**src/rtl/msi_line_ctrl.sv**
```systemverilog
`default_nettype none
// ============================================================================
// Module   : msi_line_ctrl
// Purpose  : Per-line MSI state table with CPU hit/miss classification, bus
//            request/grant handshake and snoop application. The hit/miss
//            statistics counters exist only when MSI_LINE_CTRL_STATS_EN is
//            defined; otherwise hit_count and miss_count are tied to zero.
// Revision : 1.0 - initial release
// ============================================================================
module msi_line_ctrl #(
    parameter int NUM_LINES = 4,
    parameter int IDX_W     = $clog2(NUM_LINES)
) (
    input  logic             clk,
    input  logic             rst_n,
    input  logic             cpu_valid,
    output logic             cpu_ready,
    input  logic             cpu_write,
    input  logic [IDX_W-1:0] cpu_index,
    output logic             cpu_done,
    output logic             cpu_hit,
    output logic             bus_req,
    output logic [1:0]       bus_cmd,
    output logic [IDX_W-1:0] bus_index,
    input  logic             bus_gnt,
    input  logic             snoop_valid,
    input  logic [1:0]       snoop_cmd,
    input  logic [IDX_W-1:0] snoop_index,
    output logic             wb_valid,
    output logic [IDX_W-1:0] wb_index,
    output logic [15:0]      hit_count,
    output logic [15:0]      miss_count
);

    localparam logic [0:0] c_idle        = 1'b0;
    localparam logic [0:0] c_bus         = 1'b1;
    localparam logic [1:0] c_invalid     = 2'b00;
    localparam logic [1:0] c_modified    = 2'b01;
    localparam logic [1:0] c_shared      = 2'b10;
    localparam logic [1:0] c_cmd_inval   = 2'b00;
    localparam logic [1:0] c_cmd_wr_miss = 2'b01;
    localparam logic [1:0] c_cmd_rd_miss = 2'b10;

    logic [1:0]       r_lines [NUM_LINES];
    logic [0:0]       r_state;
    logic [1:0]       r_cmd;
    logic [IDX_W-1:0] r_index;
    logic             r_write;

    logic             w_snoop_apply;
    logic [1:0]       w_snoop_old;
    logic [1:0]       w_snoop_new;
    logic [1:0]       w_cpu_line;
    logic             w_accept;
    logic             w_hit;
    logic [1:0]       w_miss_cmd;
    logic             w_grant;

    assign w_snoop_apply = snoop_valid && (snoop_cmd != 2'b11);
    assign w_snoop_old   = r_lines[snoop_index];
    assign w_snoop_new   = (snoop_cmd == c_cmd_rd_miss)
                         ? ((w_snoop_old == c_modified) ? c_shared : w_snoop_old)
                         : c_invalid;

    // Classification must see the line as a same-cycle snoop leaves it.
    assign w_cpu_line = (w_snoop_apply && (snoop_index == cpu_index))
                      ? w_snoop_new : r_lines[cpu_index];

    assign w_accept   = cpu_valid && cpu_ready;
    assign w_hit      = cpu_write ? (w_cpu_line == c_modified)
                                  : ((w_cpu_line == c_modified) || (w_cpu_line == c_shared));
    assign w_miss_cmd = cpu_write ? ((w_cpu_line == c_shared) ? c_cmd_inval : c_cmd_wr_miss)
                                  : c_cmd_rd_miss;
    assign w_grant    = (r_state == c_bus) && bus_gnt;

    assign cpu_ready = (r_state == c_idle);
    assign bus_req   = (r_state == c_bus);
    assign bus_cmd   = r_cmd;
    assign bus_index = r_index;

    // Snoop is applied first; a same-cycle commit to the same line overrides it.
    always_ff @(posedge clk or negedge rst_n) begin
        if (!rst_n) begin
            for (int i = 0; i < NUM_LINES; i++) r_lines[i] <= c_invalid;
        end else begin
            for (int i = 0; i < NUM_LINES; i++) begin
                if (w_snoop_apply && (snoop_index == IDX_W'(i)))
                    r_lines[i] <= w_snoop_new;
                if (w_grant && (r_index == IDX_W'(i)))
                    r_lines[i] <= r_write ? c_modified : c_shared;
            end
        end
    end

    always_ff @(posedge clk or negedge rst_n) begin
        if (!rst_n) begin
            r_state  <= c_idle;
            r_cmd    <= c_cmd_inval;
            r_index  <= '0;
            r_write  <= 1'b0;
            cpu_done <= 1'b0;
            cpu_hit  <= 1'b0;
        end else begin
            cpu_done <= 1'b0;
            cpu_hit  <= 1'b0;
            if (r_state == c_idle) begin
                if (w_accept) begin
                    if (w_hit) begin
                        cpu_done <= 1'b1;
                        cpu_hit  <= 1'b1;
                    end else begin
                        r_state <= c_bus;
                        r_cmd   <= w_miss_cmd;
                        r_index <= cpu_index;
                        r_write <= cpu_write;
                    end
                end
            end else if (w_grant) begin
                r_state  <= c_idle;
                cpu_done <= 1'b1;
            end else if ((r_cmd == c_cmd_inval) && w_snoop_apply &&
                         (snoop_cmd != c_cmd_rd_miss) && (snoop_index == r_index)) begin
                // Our shared copy was stolen before grant: upgrade becomes a full write miss.
                r_cmd <= c_cmd_wr_miss;
            end
        end
    end

    always_ff @(posedge clk or negedge rst_n) begin
        if (!rst_n) begin
            wb_valid <= 1'b0;
            wb_index <= '0;
        end else begin
            wb_valid <= w_snoop_apply && (w_snoop_old == c_modified);
            if (w_snoop_apply && (w_snoop_old == c_modified))
                wb_index <= snoop_index;
        end
    end

`ifdef MSI_LINE_CTRL_STATS_EN
    logic [15:0] r_hit_count;
    logic [15:0] r_miss_count;

    always_ff @(posedge clk or negedge rst_n) begin
        if (!rst_n) begin
            r_hit_count  <= '0;
            r_miss_count <= '0;
        end else begin
            if ((r_state == c_idle) && w_accept && w_hit && (r_hit_count != 16'hFFFF))
                r_hit_count <= r_hit_count + 16'd1;
            if (w_grant && (r_miss_count != 16'hFFFF))
                r_miss_count <= r_miss_count + 16'd1;
        end
    end

    assign hit_count  = r_hit_count;
    assign miss_count = r_miss_count;
`else
    assign hit_count  = 16'd0;
    assign miss_count = 16'd0;
`endif

endmodule
`default_nettype wire

```
**config.mk**
```make
export PLATFORM = ihp-sg13g2
export DESIGN_NAME = msi_line_ctrl
export DESIGN_NICKNAME = d
export VERILOG_FILES = /design/src/rtl/msi_line_ctrl.sv
export SDC_FILE = /design/constraint.sdc
export NUM_CORES = 1
export LEC_CHECK = 0
export BUFFER_PORTS_ARGS = -buffer_cell sg13g2_buf_4
export CORE_MARGIN = 30
export CORE_UTILIZATION = 50
export CTS_CLUSTER_DIAMETER = 150
export CTS_CLUSTER_SIZE = 5
export DETAILED_ROUTE_END_ITERATION = 8
export PLACE_DENSITY = 0.81
export REMOVE_ABC_BUFFERS = 1
export SYNTH_ARGS = -nofsm -noshare
export SYNTH_HDL_FRONTEND = slang
export SYNTH_SLANG_ARGS = --single-unit
```
**constraint.sdc**
```tcl
create_clock -name clk -period 1.5 [get_ports clk]
set_input_delay 0 -clock clk [delete_from_list [all_inputs] [get_ports clk]]
set_output_delay 0 -clock clk [all_outputs]
set_load 0.05 [all_outputs]
```
# Yosys cells after proc, flatten, opt, wreduce, memory -nomap -nowiden

Cells that the tools add are included.
W data, S select, Z words.

Add/subtract/negate cells: 0
Multipliers: 0
Div/mod/pow operators: 0
$lt $le $gt $ge: 2
Equality and inequality tests: 17
Shifts and indexed selects: 0
Mux-type cells: 35
Bitwise operators: 4
Reductions and logical operators: 27

Operator list:

| kind                 | number |
|---|---|
| $mux W2              | 22 |
| $logic_and A1 B1 Y1  | 16 |
| $eq A2 B2 Y1 const B | 6 |
| $mux W1              | 11 |
| $reduce_bool A2 Y1   | 5 |
| $bmux W2 S2          | 2 |
| $eq A2 B1 Y1 const B | 4 |
| $ne A2 B2 Y1 const B | 4 |
| $ge A3 B3 Y1 const B | 2 |
| $logic_not A2 Y1     | 3 |
| $not A2 Y3           | 2 |
| $eq A2 B2 Y1         | 2 |
| $reduce_and A4 Y1    | 1 |
| $reduce_and A3 Y1    | 1 |
| $ne A2 B1 Y1 const B | 1 |
| $not A1 Y1           | 2 |
| $logic_or A1 B1 Y1   | 1 |

Register bits after elaboration: 19
Bits in latches: 0
RAM bits: 0
Bits in read-only memories: 0
Bits of input ports: 12
Output and inout port bits: 43
Logic and storage cells: 97
Memories: 0

# Longest topological paths before layout

Gate-level depths: netlist (run 1).

Depth after elaboration: 14
Mapped depth: 8
Gate-level depth less buffers: 7

# Worst setup path before layout (run 1)

No wires, ideal clock.

Kind: register -> register
Start: reg r_lines[1] in the netlist's numbering
End: reg r_cmd[0] (netlist: bus_cmd[0])
Library setup time: 124 ps
Data arrival time: 1082 ps
Required time: 1376 ps
Path slack: 294 ps
Stages on the path, launching flop included: 8
Period minus slack after synthesis: 1206 ps
Cells stage by stage: dfrbpq_1 -> mux4_1 -> inv_1 -> a21oi_2 -> mux2_2 -> or3_1 -> a22oi_1 -> mux2_1

Word-level cells in the longest chain between the ends: 13
Elaborated cells between the ends (all ways): 21
Those cells by class: eq/ne: 4; mux: 15; reduce/logical: 2

RTL lines:

| item                                        | line   | RTL |
|---|---|---|
| start, declared                             | 44     | `logic [1:0] r_lines [NUM_LINES];` |
| start signal, assigned by index             | 88     | `r_lines[i] <= w_snoop_new;` |
| start signal, assigned by index             | 90     | `r_lines[i] <= r_write ? c_modified : c_shared;` |
| $bmux W2 S2                                 | 60     | `assign w_snoop_old = r_lines[snoop_index];` |
| $mux W2 (not written as such) (2 in series) | 60     |  |
| $eq A2 B1 Y1                                | 62     | `? ((w_snoop_old == c_modified) ? c_shared : w_snoop_old)` |
| $mux W2 (2 in series)                       | 62     |  |
| $mux W2 (*)                                 | 67     | `? w_snoop_new : r_lines[cpu_index];` |
| $eq A2 B2 Y1                                | 71, 72 |  |
| $mux W1                                     | 72     | `assign w_miss_cmd = cpu_write ? ((w_cpu_line == c_shared) ? c_cmd_inval : c_cmd_wr_miss)` |
| $mux W2                                     | 72     |  |
| $mux W2                                     | 108    | `if (w_hit) begin` |
| $mux W2                                     | 107    | `if (w_accept) begin` |
| $mux W2                                     | 106    | `if (r_state == c_idle) begin` |
| end signal, assigned                        | 98     | `r_cmd <= c_cmd_inval;` |
| end signal, assigned                        | 113    | `r_cmd <= w_miss_cmd;` |
| end signal, assigned                        | 124    | `r_cmd <= c_cmd_wr_miss;` |
| end, declared                               | 46     | `logic [1:0] r_cmd;` |

Mark *: on every way between the ends. The rest lies on a longest branch, timed or not. The select of a mux whose other input is x is not followed.
A chain may end at the register's enable or synchronous reset.

# Worst setup path after layout (run 1)

Start: in cpu_index[1]
End: reg r_cmd[1] (netlist: bus_cmd[1])

Word-level cells in the longest chain between the ends: 10
Elaborated cells between the ends (all ways): 13
Those cells by class: eq/ne: 4; mux: 5; bitwise: 1; reduce/logical: 3

RTL lines:

| item                                         | line   | RTL |
|---|---|---|
| start, declared                              | 19     | `input logic [IDX_W-1:0] cpu_index,` |
| $not A2 Y3 (not written as such)             | 67     |  |
| $bmux W2 S2                                  | 67     |  |
| $mux W2 (not written as such) (2 in series)  | 67     |  |
| $mux W2 (*)                                  | 67     |  |
| $eq A2 B1 Y1 or $eq A2 B2 Y1 (tied branches) | 70, 71 |  |
| $logic_or A1 B1 Y1                           | 71     | `: ((w_cpu_line == c_modified) \|\| (w_cpu_line == c_shared));` |
| $mux W1 (*)                                  | 70     | `assign w_hit = cpu_write ? (w_cpu_line == c_modified)` |
| $ne A2 B2 Y1 (no line) (*)                   | n/a    |  |
| $reduce_and A4 Y1 (no line) (*)              | n/a    |  |

Marked as above.

==> flow_metrics.tcl, run 1 <==
set metrics [dict create \
    drt-pass1-iter-count 4 \
    synth_area_um2 2273 \
    rows 17 \
    start_kind "input port" \
    clock_skew_ns 0.003264 \
    end_kind "flip-flop" \
    insertion_delay_ns 0.20 \
    htree_num_levels 2 \
    synth_cells 140 \
    hold_path.startpoint "cpu_write" \
    timing.final.crit_share 0.9462 \
    rsz0062_at_grt "no" \
    track_usage 0.04492 \
    min_to "r_write" \
    synth_xor_area_frac 0.02554 \
    final_area_um2 2645 \
    r2r_start "r_lines[4]" \
    core-area_um2 4287 \
    fillerInstances 233 \
    powerDensity_nw_per_um2 837.1 \
    hold_depth 2 \
    ant_nets 0 \
    finalHoldViolations 0 \
    hp-class "input port to flip-flop" \
    finalPower_uw 2214 \
    ir_drop_mv 7.509 \
    metal4_length_um 160 \
    syn_to_final_growth_pct 16.36 \
    yosys.area_share.simple 0.1461 \
    cap_violations 0 \
    floorplan.die_area_um2 16240 \
    synth_comb_area_leader "multiplexers" \
    synth_ff_type "dfrbpq_1" \
    chipWidth_um 127.4 \
    cts_buffer_depth 2 \
    vias 998 \
    max_freq_mhz 704.6 \
    tap_cells 0 \
    drive_gt1_frac 0.1802 \
    numClockSinks 19 \
    grt_pass1_wl_um 7581 \
    setup_viol 0 \
    antenna_found_initial 0 \
    drc 0 \
    boundaryPins 55 \
    maxSlewHeadroom 0.8839 \
    yosysWarnings 1 \
    fin_setup_tns_ns 0 \
    drv_fanout 0 \
    ctsResizeCount 0 \
    root_buffer "buf_2" \
    wirelength_um 5142 \
    fin_nets 185 \
    viasPerCell 5.802 \
    clk_pin_slew_worst_paths_ns 0.06 \
    dp_hpwl_um 4366 \
    cp.arrival_ns 1.50 \
    portBuffers 22 \
    r2r-end "bus_cmd[1]" \
    cp_max_fo 4 \
    fp.dieH_um 127.4 \
    crit_type "input port to flip-flop" \
    wl_metal2_um 2640 \
    outcome "completed" \
    worst_pin_slew_ns 0.2912 \
    antenna_cells 0 \
    initial_utilization 0.5303 \
    wl_metal3_um 2341 \
    rr_worst_depth 7 \
    synth_compound_area_frac 0.08856 \
    synth_seq_cells 19 \
    routabilityCongestion 0.5516 \
    gr-total-overflow 0 \
    period_needed_ns 1.419 \
    cts_tree "built" \
    synth.area.mux_share 0.1804 \
    whs_ns 0.01037 \
    placed_area_um2 2546 \
    p_leak_uw 0.1158 \
    rrSetupSlack_ns 0.11 \
    synth_cell_type_count 29 \
    grt_start_max_net_pins 9 \
    synth.avg_cell_area_um2 16.24 \
    seq_area_frac_synth 0.4094 \
    required_ns 1.58 \
    cts_made_buffers 5 \
    wl_per_cell_um 29.90 \
    slew_viol_final 0 \
    first_iter_violations 58 \
    grt_pass1_vias 1038 \
]
## critical path, cell delays in order
cell and delay, ns:
dlygate4sd3_1 0.35, buf_4 0.11, xnor2_1 0.09, nand4_1 0.20
nor2_1 0.10, a21oi_1 0.09, or3_1 0.22, a22oi_1 0.15
mux2_1 0.19
## cells in the mapped netlist (2+ instances only)
library cell | n | area [um2]
a21oi_1 | 10 | 90.72
a221oi_1 | 3 | 43.55
a22oi_1 | 2 | 21.70
and2_1 | 2 | 18.14
buf_1 | 32 | 232.2
dfrbpq_1 | 19 | 930.8
inv_1 | 6 | 32.66
mux2_1 | 12 | 217.7
mux2_2 | 2 | 39.92
mux4_1 | 4 | 152.4
nand2_1 | 11 | 79.83
nand2b_1 | 3 | 27.22
nand3_1 | 2 | 18.14
nand4_1 | 2 | 21.77
nor2_1 | 9 | 65.32
nor2b_1 | 3 | 27.22
nor3_1 | 3 | 27.22
o21ai_1 | 2 | 18.14
xnor2_1 | 2 | 29.03
xor2_1 | 2 | 29.03
## stage by stage
| step | setup slack, ns | util | cells |
|---|---|---|---|
| finish | 0.08068 | 0.6170 | 172 |
| global route | 0.005314 | 0.6170 | 172 |
| CTS | 0.1371 | 0.6132 | 171 |
| detailed placement | 0.1543 | 0.5937 | 163 |
| global placement | 0.2235 | 0.5937 | 163 |
| floorplan | 0.2940 | - | 137 |
## where the power goes
| group | internal (uW) | switching, uW |
|---|---|---|
| Sequential | 991 | 132 |
| Clock | 68.1 | 108 |
| Combinational | 378 | 537 |
## kinds of logic (layout without fill, tap and decap cells)
kind of cell,Yosys count,in the layout
other,1,32
xor gates and xnor gates,4,4
AOI/OAI and AO/OA,19,19
DFF,19,19
and+or+nand+nor,39,39
buffers and inverters,40,41
muxes,18,18
## worst max-delay path by stage
stage                               from    endpoint  depth (start not counted)
after floorplan               r_lines[1]  bus_cmd[0]                          7
after global placement    snoop_index[0]  bus_cmd[0]                          9
after detailed placement  snoop_index[0]  bus_cmd[1]                          9
after CTS                     r_lines[4]  bus_cmd[1]                          7
after global routing        cpu_index[1]  bus_cmd[1]                          9
final                       cpu_index[1]  bus_cmd[1]                          9
## registers in the layout, indices dropped and copies added, names as in the netlist
name       count
wb_index       2
cpu_done       1
wb_valid       1
r_lines        8
bus_index      2
cpu_hit        1
bus_cmd        2
bus_req        1
r_write        1
## cell usage in the layout, fill, tap and decap left out
cell type / synthesis / layout
nand2_1: 11 / 11
nor2b_1: 3 / 3
a21oi_2: 1 / 1
and2_1: 2 / 2
o21ai_1: 2 / 2
buf_1: 32 / 4
a22oi_1: 2 / 2
mux4_1: 4 / 4
dfrbpq_1: 19 / 19
or3_1: 1 / 1
xnor2_1: 2 / 2
buf_2: 0 / 5
nand2b_1: 3 / 3
xor2_1: 2 / 2
a221oi_1: 3 / 3
nand2_2: 1 / 1
nand3_1: 2 / 2
dlygate4sd3_1: 0 / 3
tielo: 1 / 32
mux2_1: 12 / 12
nand4_1: 2 / 2
nor3_1: 3 / 3
buf_4: 0 / 22
nor4_1: 1 / 1
nor2_1: 9 / 9
a21o_1: 1 / 1
inv_1: 6 / 7
mux2_2: 2 / 2
nand3b_1: 1 / 1
a21oi_1: 10 / 10
## what timing repair did
item	4_1_cts	5_1_grt
hold buffers	2	1
endpoints found under the hold margin	4	1
setup buffers	0	0
## area by class of cell
cell class / instances / area [um2] / area share
Inverter: 6 / 32.66 / 0.01235
Multi-Input combinational cell: 80 / 1002 / 0.3786
Clock inverter: 1 / 5.443 / 0.002058
Timing Repair Buffer: 29 / 397.4 / 0.1502
Clock buffer: 5 / 45.36 / 0.01715
Sequential cell: 19 / 930.8 / 0.3519
Tie cell: 32 / 232.2 / 0.08779
## layer usage
layer | part of all wire | up-vias | GRT usage
Metal1 | - | 500 | -
Metal2 | 0.51 | 463 | 0.1148
Metal3 | 0.46 | 35 | 0.06991
Metal4 | 0.031 | 0 | 0
Metal5 | 0 | - | 0
Power figures use the tool's default switching activity.
==> inputs of run 2 (changes only) <==
- RECOVER_POWER: default -> 100
- clock period: 1.5 -> 1.42 ns (I/O delays scaled with it)
==> flow_metrics.tcl, run 2 (same netlist as run 1, synthesis figures left out) <==
set metrics [dict create \
    fin_nets 188 \
    drc 0 \
    cp_max_fo 4 \
    hp-class "input port to flip-flop" \
    portBuffers 22 \
    internal_power_uw 1438 \
    grt_start_max_net_pins 9 \
    p_switching_uw 810.5 \
    antenna_found_initial 0 \
    cp.arrival_ns 1.44 \
    ctsResizeCount 0 \
    max_freq_mhz 737.5 \
    dp_hpwl_um 4408 \
    worst_slack_ns 0.06398 \
    rrSetupSlack_ns 0.06 \
    cts_made_buffers 5 \
    placed_area_um2 2546 \
    largest_reg_flops 8 \
    drv_fanout 0 \
    timing.final.crit_share 0.9549 \
    sw_frac_of_total 0.3604 \
    period_needed_ns 1.356 \
    drive_gt1_frac 0.1086 \
    tap_cells 0 \
    final_common_cell "tielo" \
    numClockSinks 19 \
    wl_per_cell_um 29.79 \
    ant_nets 0 \
    rows 17 \
    place_ws_ns 0.09815 \
    top_register "r_lines" \
    viasPerCell 5.686 \
    first_iter_violations 83 \
    slowest_stage "mux4_1" \
    fp.dieH_um 127.4 \
    initial_utilization 0.5303 \
    share_seq_of_total_power 0.525 \
    chipWidth_um 127.4 \
    syn_to_final_growth_pct 13.89 \
    crit_type "flip-flop to flip-flop" \
    end_kind "flip-flop" \
    track_usage 0.04423 \
    finalHoldViolations 0 \
    cpPeakStageDelay_ns 0.22 \
    floorplan.die_area_um2 16240 \
    grt_pass1_vias 1028 \
    boundaryPins 55 \
    p_clk_frac 0.083 \
    ir_drop_mv 4.595 \
    insertion_delay_ns 0.20 \
    core-area_um2 4287 \
    finalNonFillerCells 175 \
    cts_buffer_depth 2 \
    whs_ns 0.01731 \
    path_cells "mux4_1 > o21ai_1 > nor2_1 > a21oi_1 > or3_1 > buf_1 > nand2_2 > mux2_1" \
    p_leak_uw 0.1195 \
    antenna_cells 0 \
    drt-pass1-iter-count 4 \
    crit_family "multiplexers" \
    metal4_length_um 94 \
    wl_metal2_um 2757 \
    dp_cells 163 \
    setup_viol 0 \
    cap_violations 0 \
    wl_metal3_um 2331 \
    required_ns 1.50 \
    cts_tree "built" \
    worst_pin_slew_ns 0.2468 \
    powerDensity_nw_per_um2 868.5 \
    final_cell_mix "tielo, dfrbpq_1, buf_1" \
    clk_pin_slew_worst_paths_ns 0.06 \
    slew_viol_final 0 \
    routabilityCongestion 0.5471 \
    maxSlewHeadroom 0.9016 \
    final_area_um2 2589 \
    gr-total-overflow 0 \
    vias 995 \
    grt_pass1_wl_um 7444 \
    start_kind "flip-flop" \
    path_buf_inv 1 \
    power_frac_comb 0.392 \
    wirelength_um 5214 \
    outcome "completed" \
    htree_num_levels 2 \
    clock_skew_ns 0.007623 \
    root_buffer "buf_2" \
]
[run 2: cell types whose count changed in the layout (fill, tap and decap cells not counted), sizes merged]
cell	previous run	this run
buf	31	33
dlygate4sd3	3	4
[run 2: final timing paths]
check | from | endpoint | cells after the start
max reg2reg | r_lines[4] | r_write | 8
max | r_lines[4] | r_write | 8
min reg2reg | wb_index[1] | wb_index[1] | 1
min | cpu_index[1] | bus_index[1] | 2
max in group asynchronous | rst_n | cpu_done | 3
min in group asynchronous | rst_n | bus_index[0] | 2
[run 2: power by group through the flow]
stage	Combinational, uW	Clock (uW)	Sequential [uW]
2_1_floorplan	483	0	1350
3_3_place_gp	930	0	1190
3_5_place_dp	951	0	1200
4_1_cts	959	195	1190
5_1_grt	941	213	1200
6_report	881	187	1180
[run 2: area by class of cell]
type	count	area (um2)
Tie cell	32	232.2
Multi-Input combinational cell	80	1002
Timing Repair Buffer	32	341.1
Fill cell	226	1698
Clock buffer	5	45.36
Clock inverter	1	5.443
Inverter	6	32.66
Sequential cell	19	930.8
[run 2: per-stage QoR]
stage / utilization / TNS [ns] / power, uW
after floorplan: - / 0 / 1837
after global placement: 0.5937 / 0 / 2116
after detailed placement: 0.5937 / 0 / 2153
after CTS: 0.6132 / 0 / 2343
after global routing: 0.6039 / -0.004546 / 2358
final: 0.6039 / 0 / 2249
[run 2: per-layer routing]
layer | up-vias | share of wire | global-route usage
Metal1 | 505 | - | -
Metal2 | 465 | 0.53 | 0.1131
Metal3 | 21 | 0.45 | 0.06880
Metal4 | 4 | 0.018 | 0
Metal5 | - | 0.0059 | 0
[run 2: repair_timing]
| item | in CTS | in global routing |
|---|---|---|
| setup buffers | 0 | 2 |
| hold buffers | 2 | 2 |
| endpoints found under the hold margin | 4 | 2 |
| endpoints found under the setup margin | 0 | 2 |
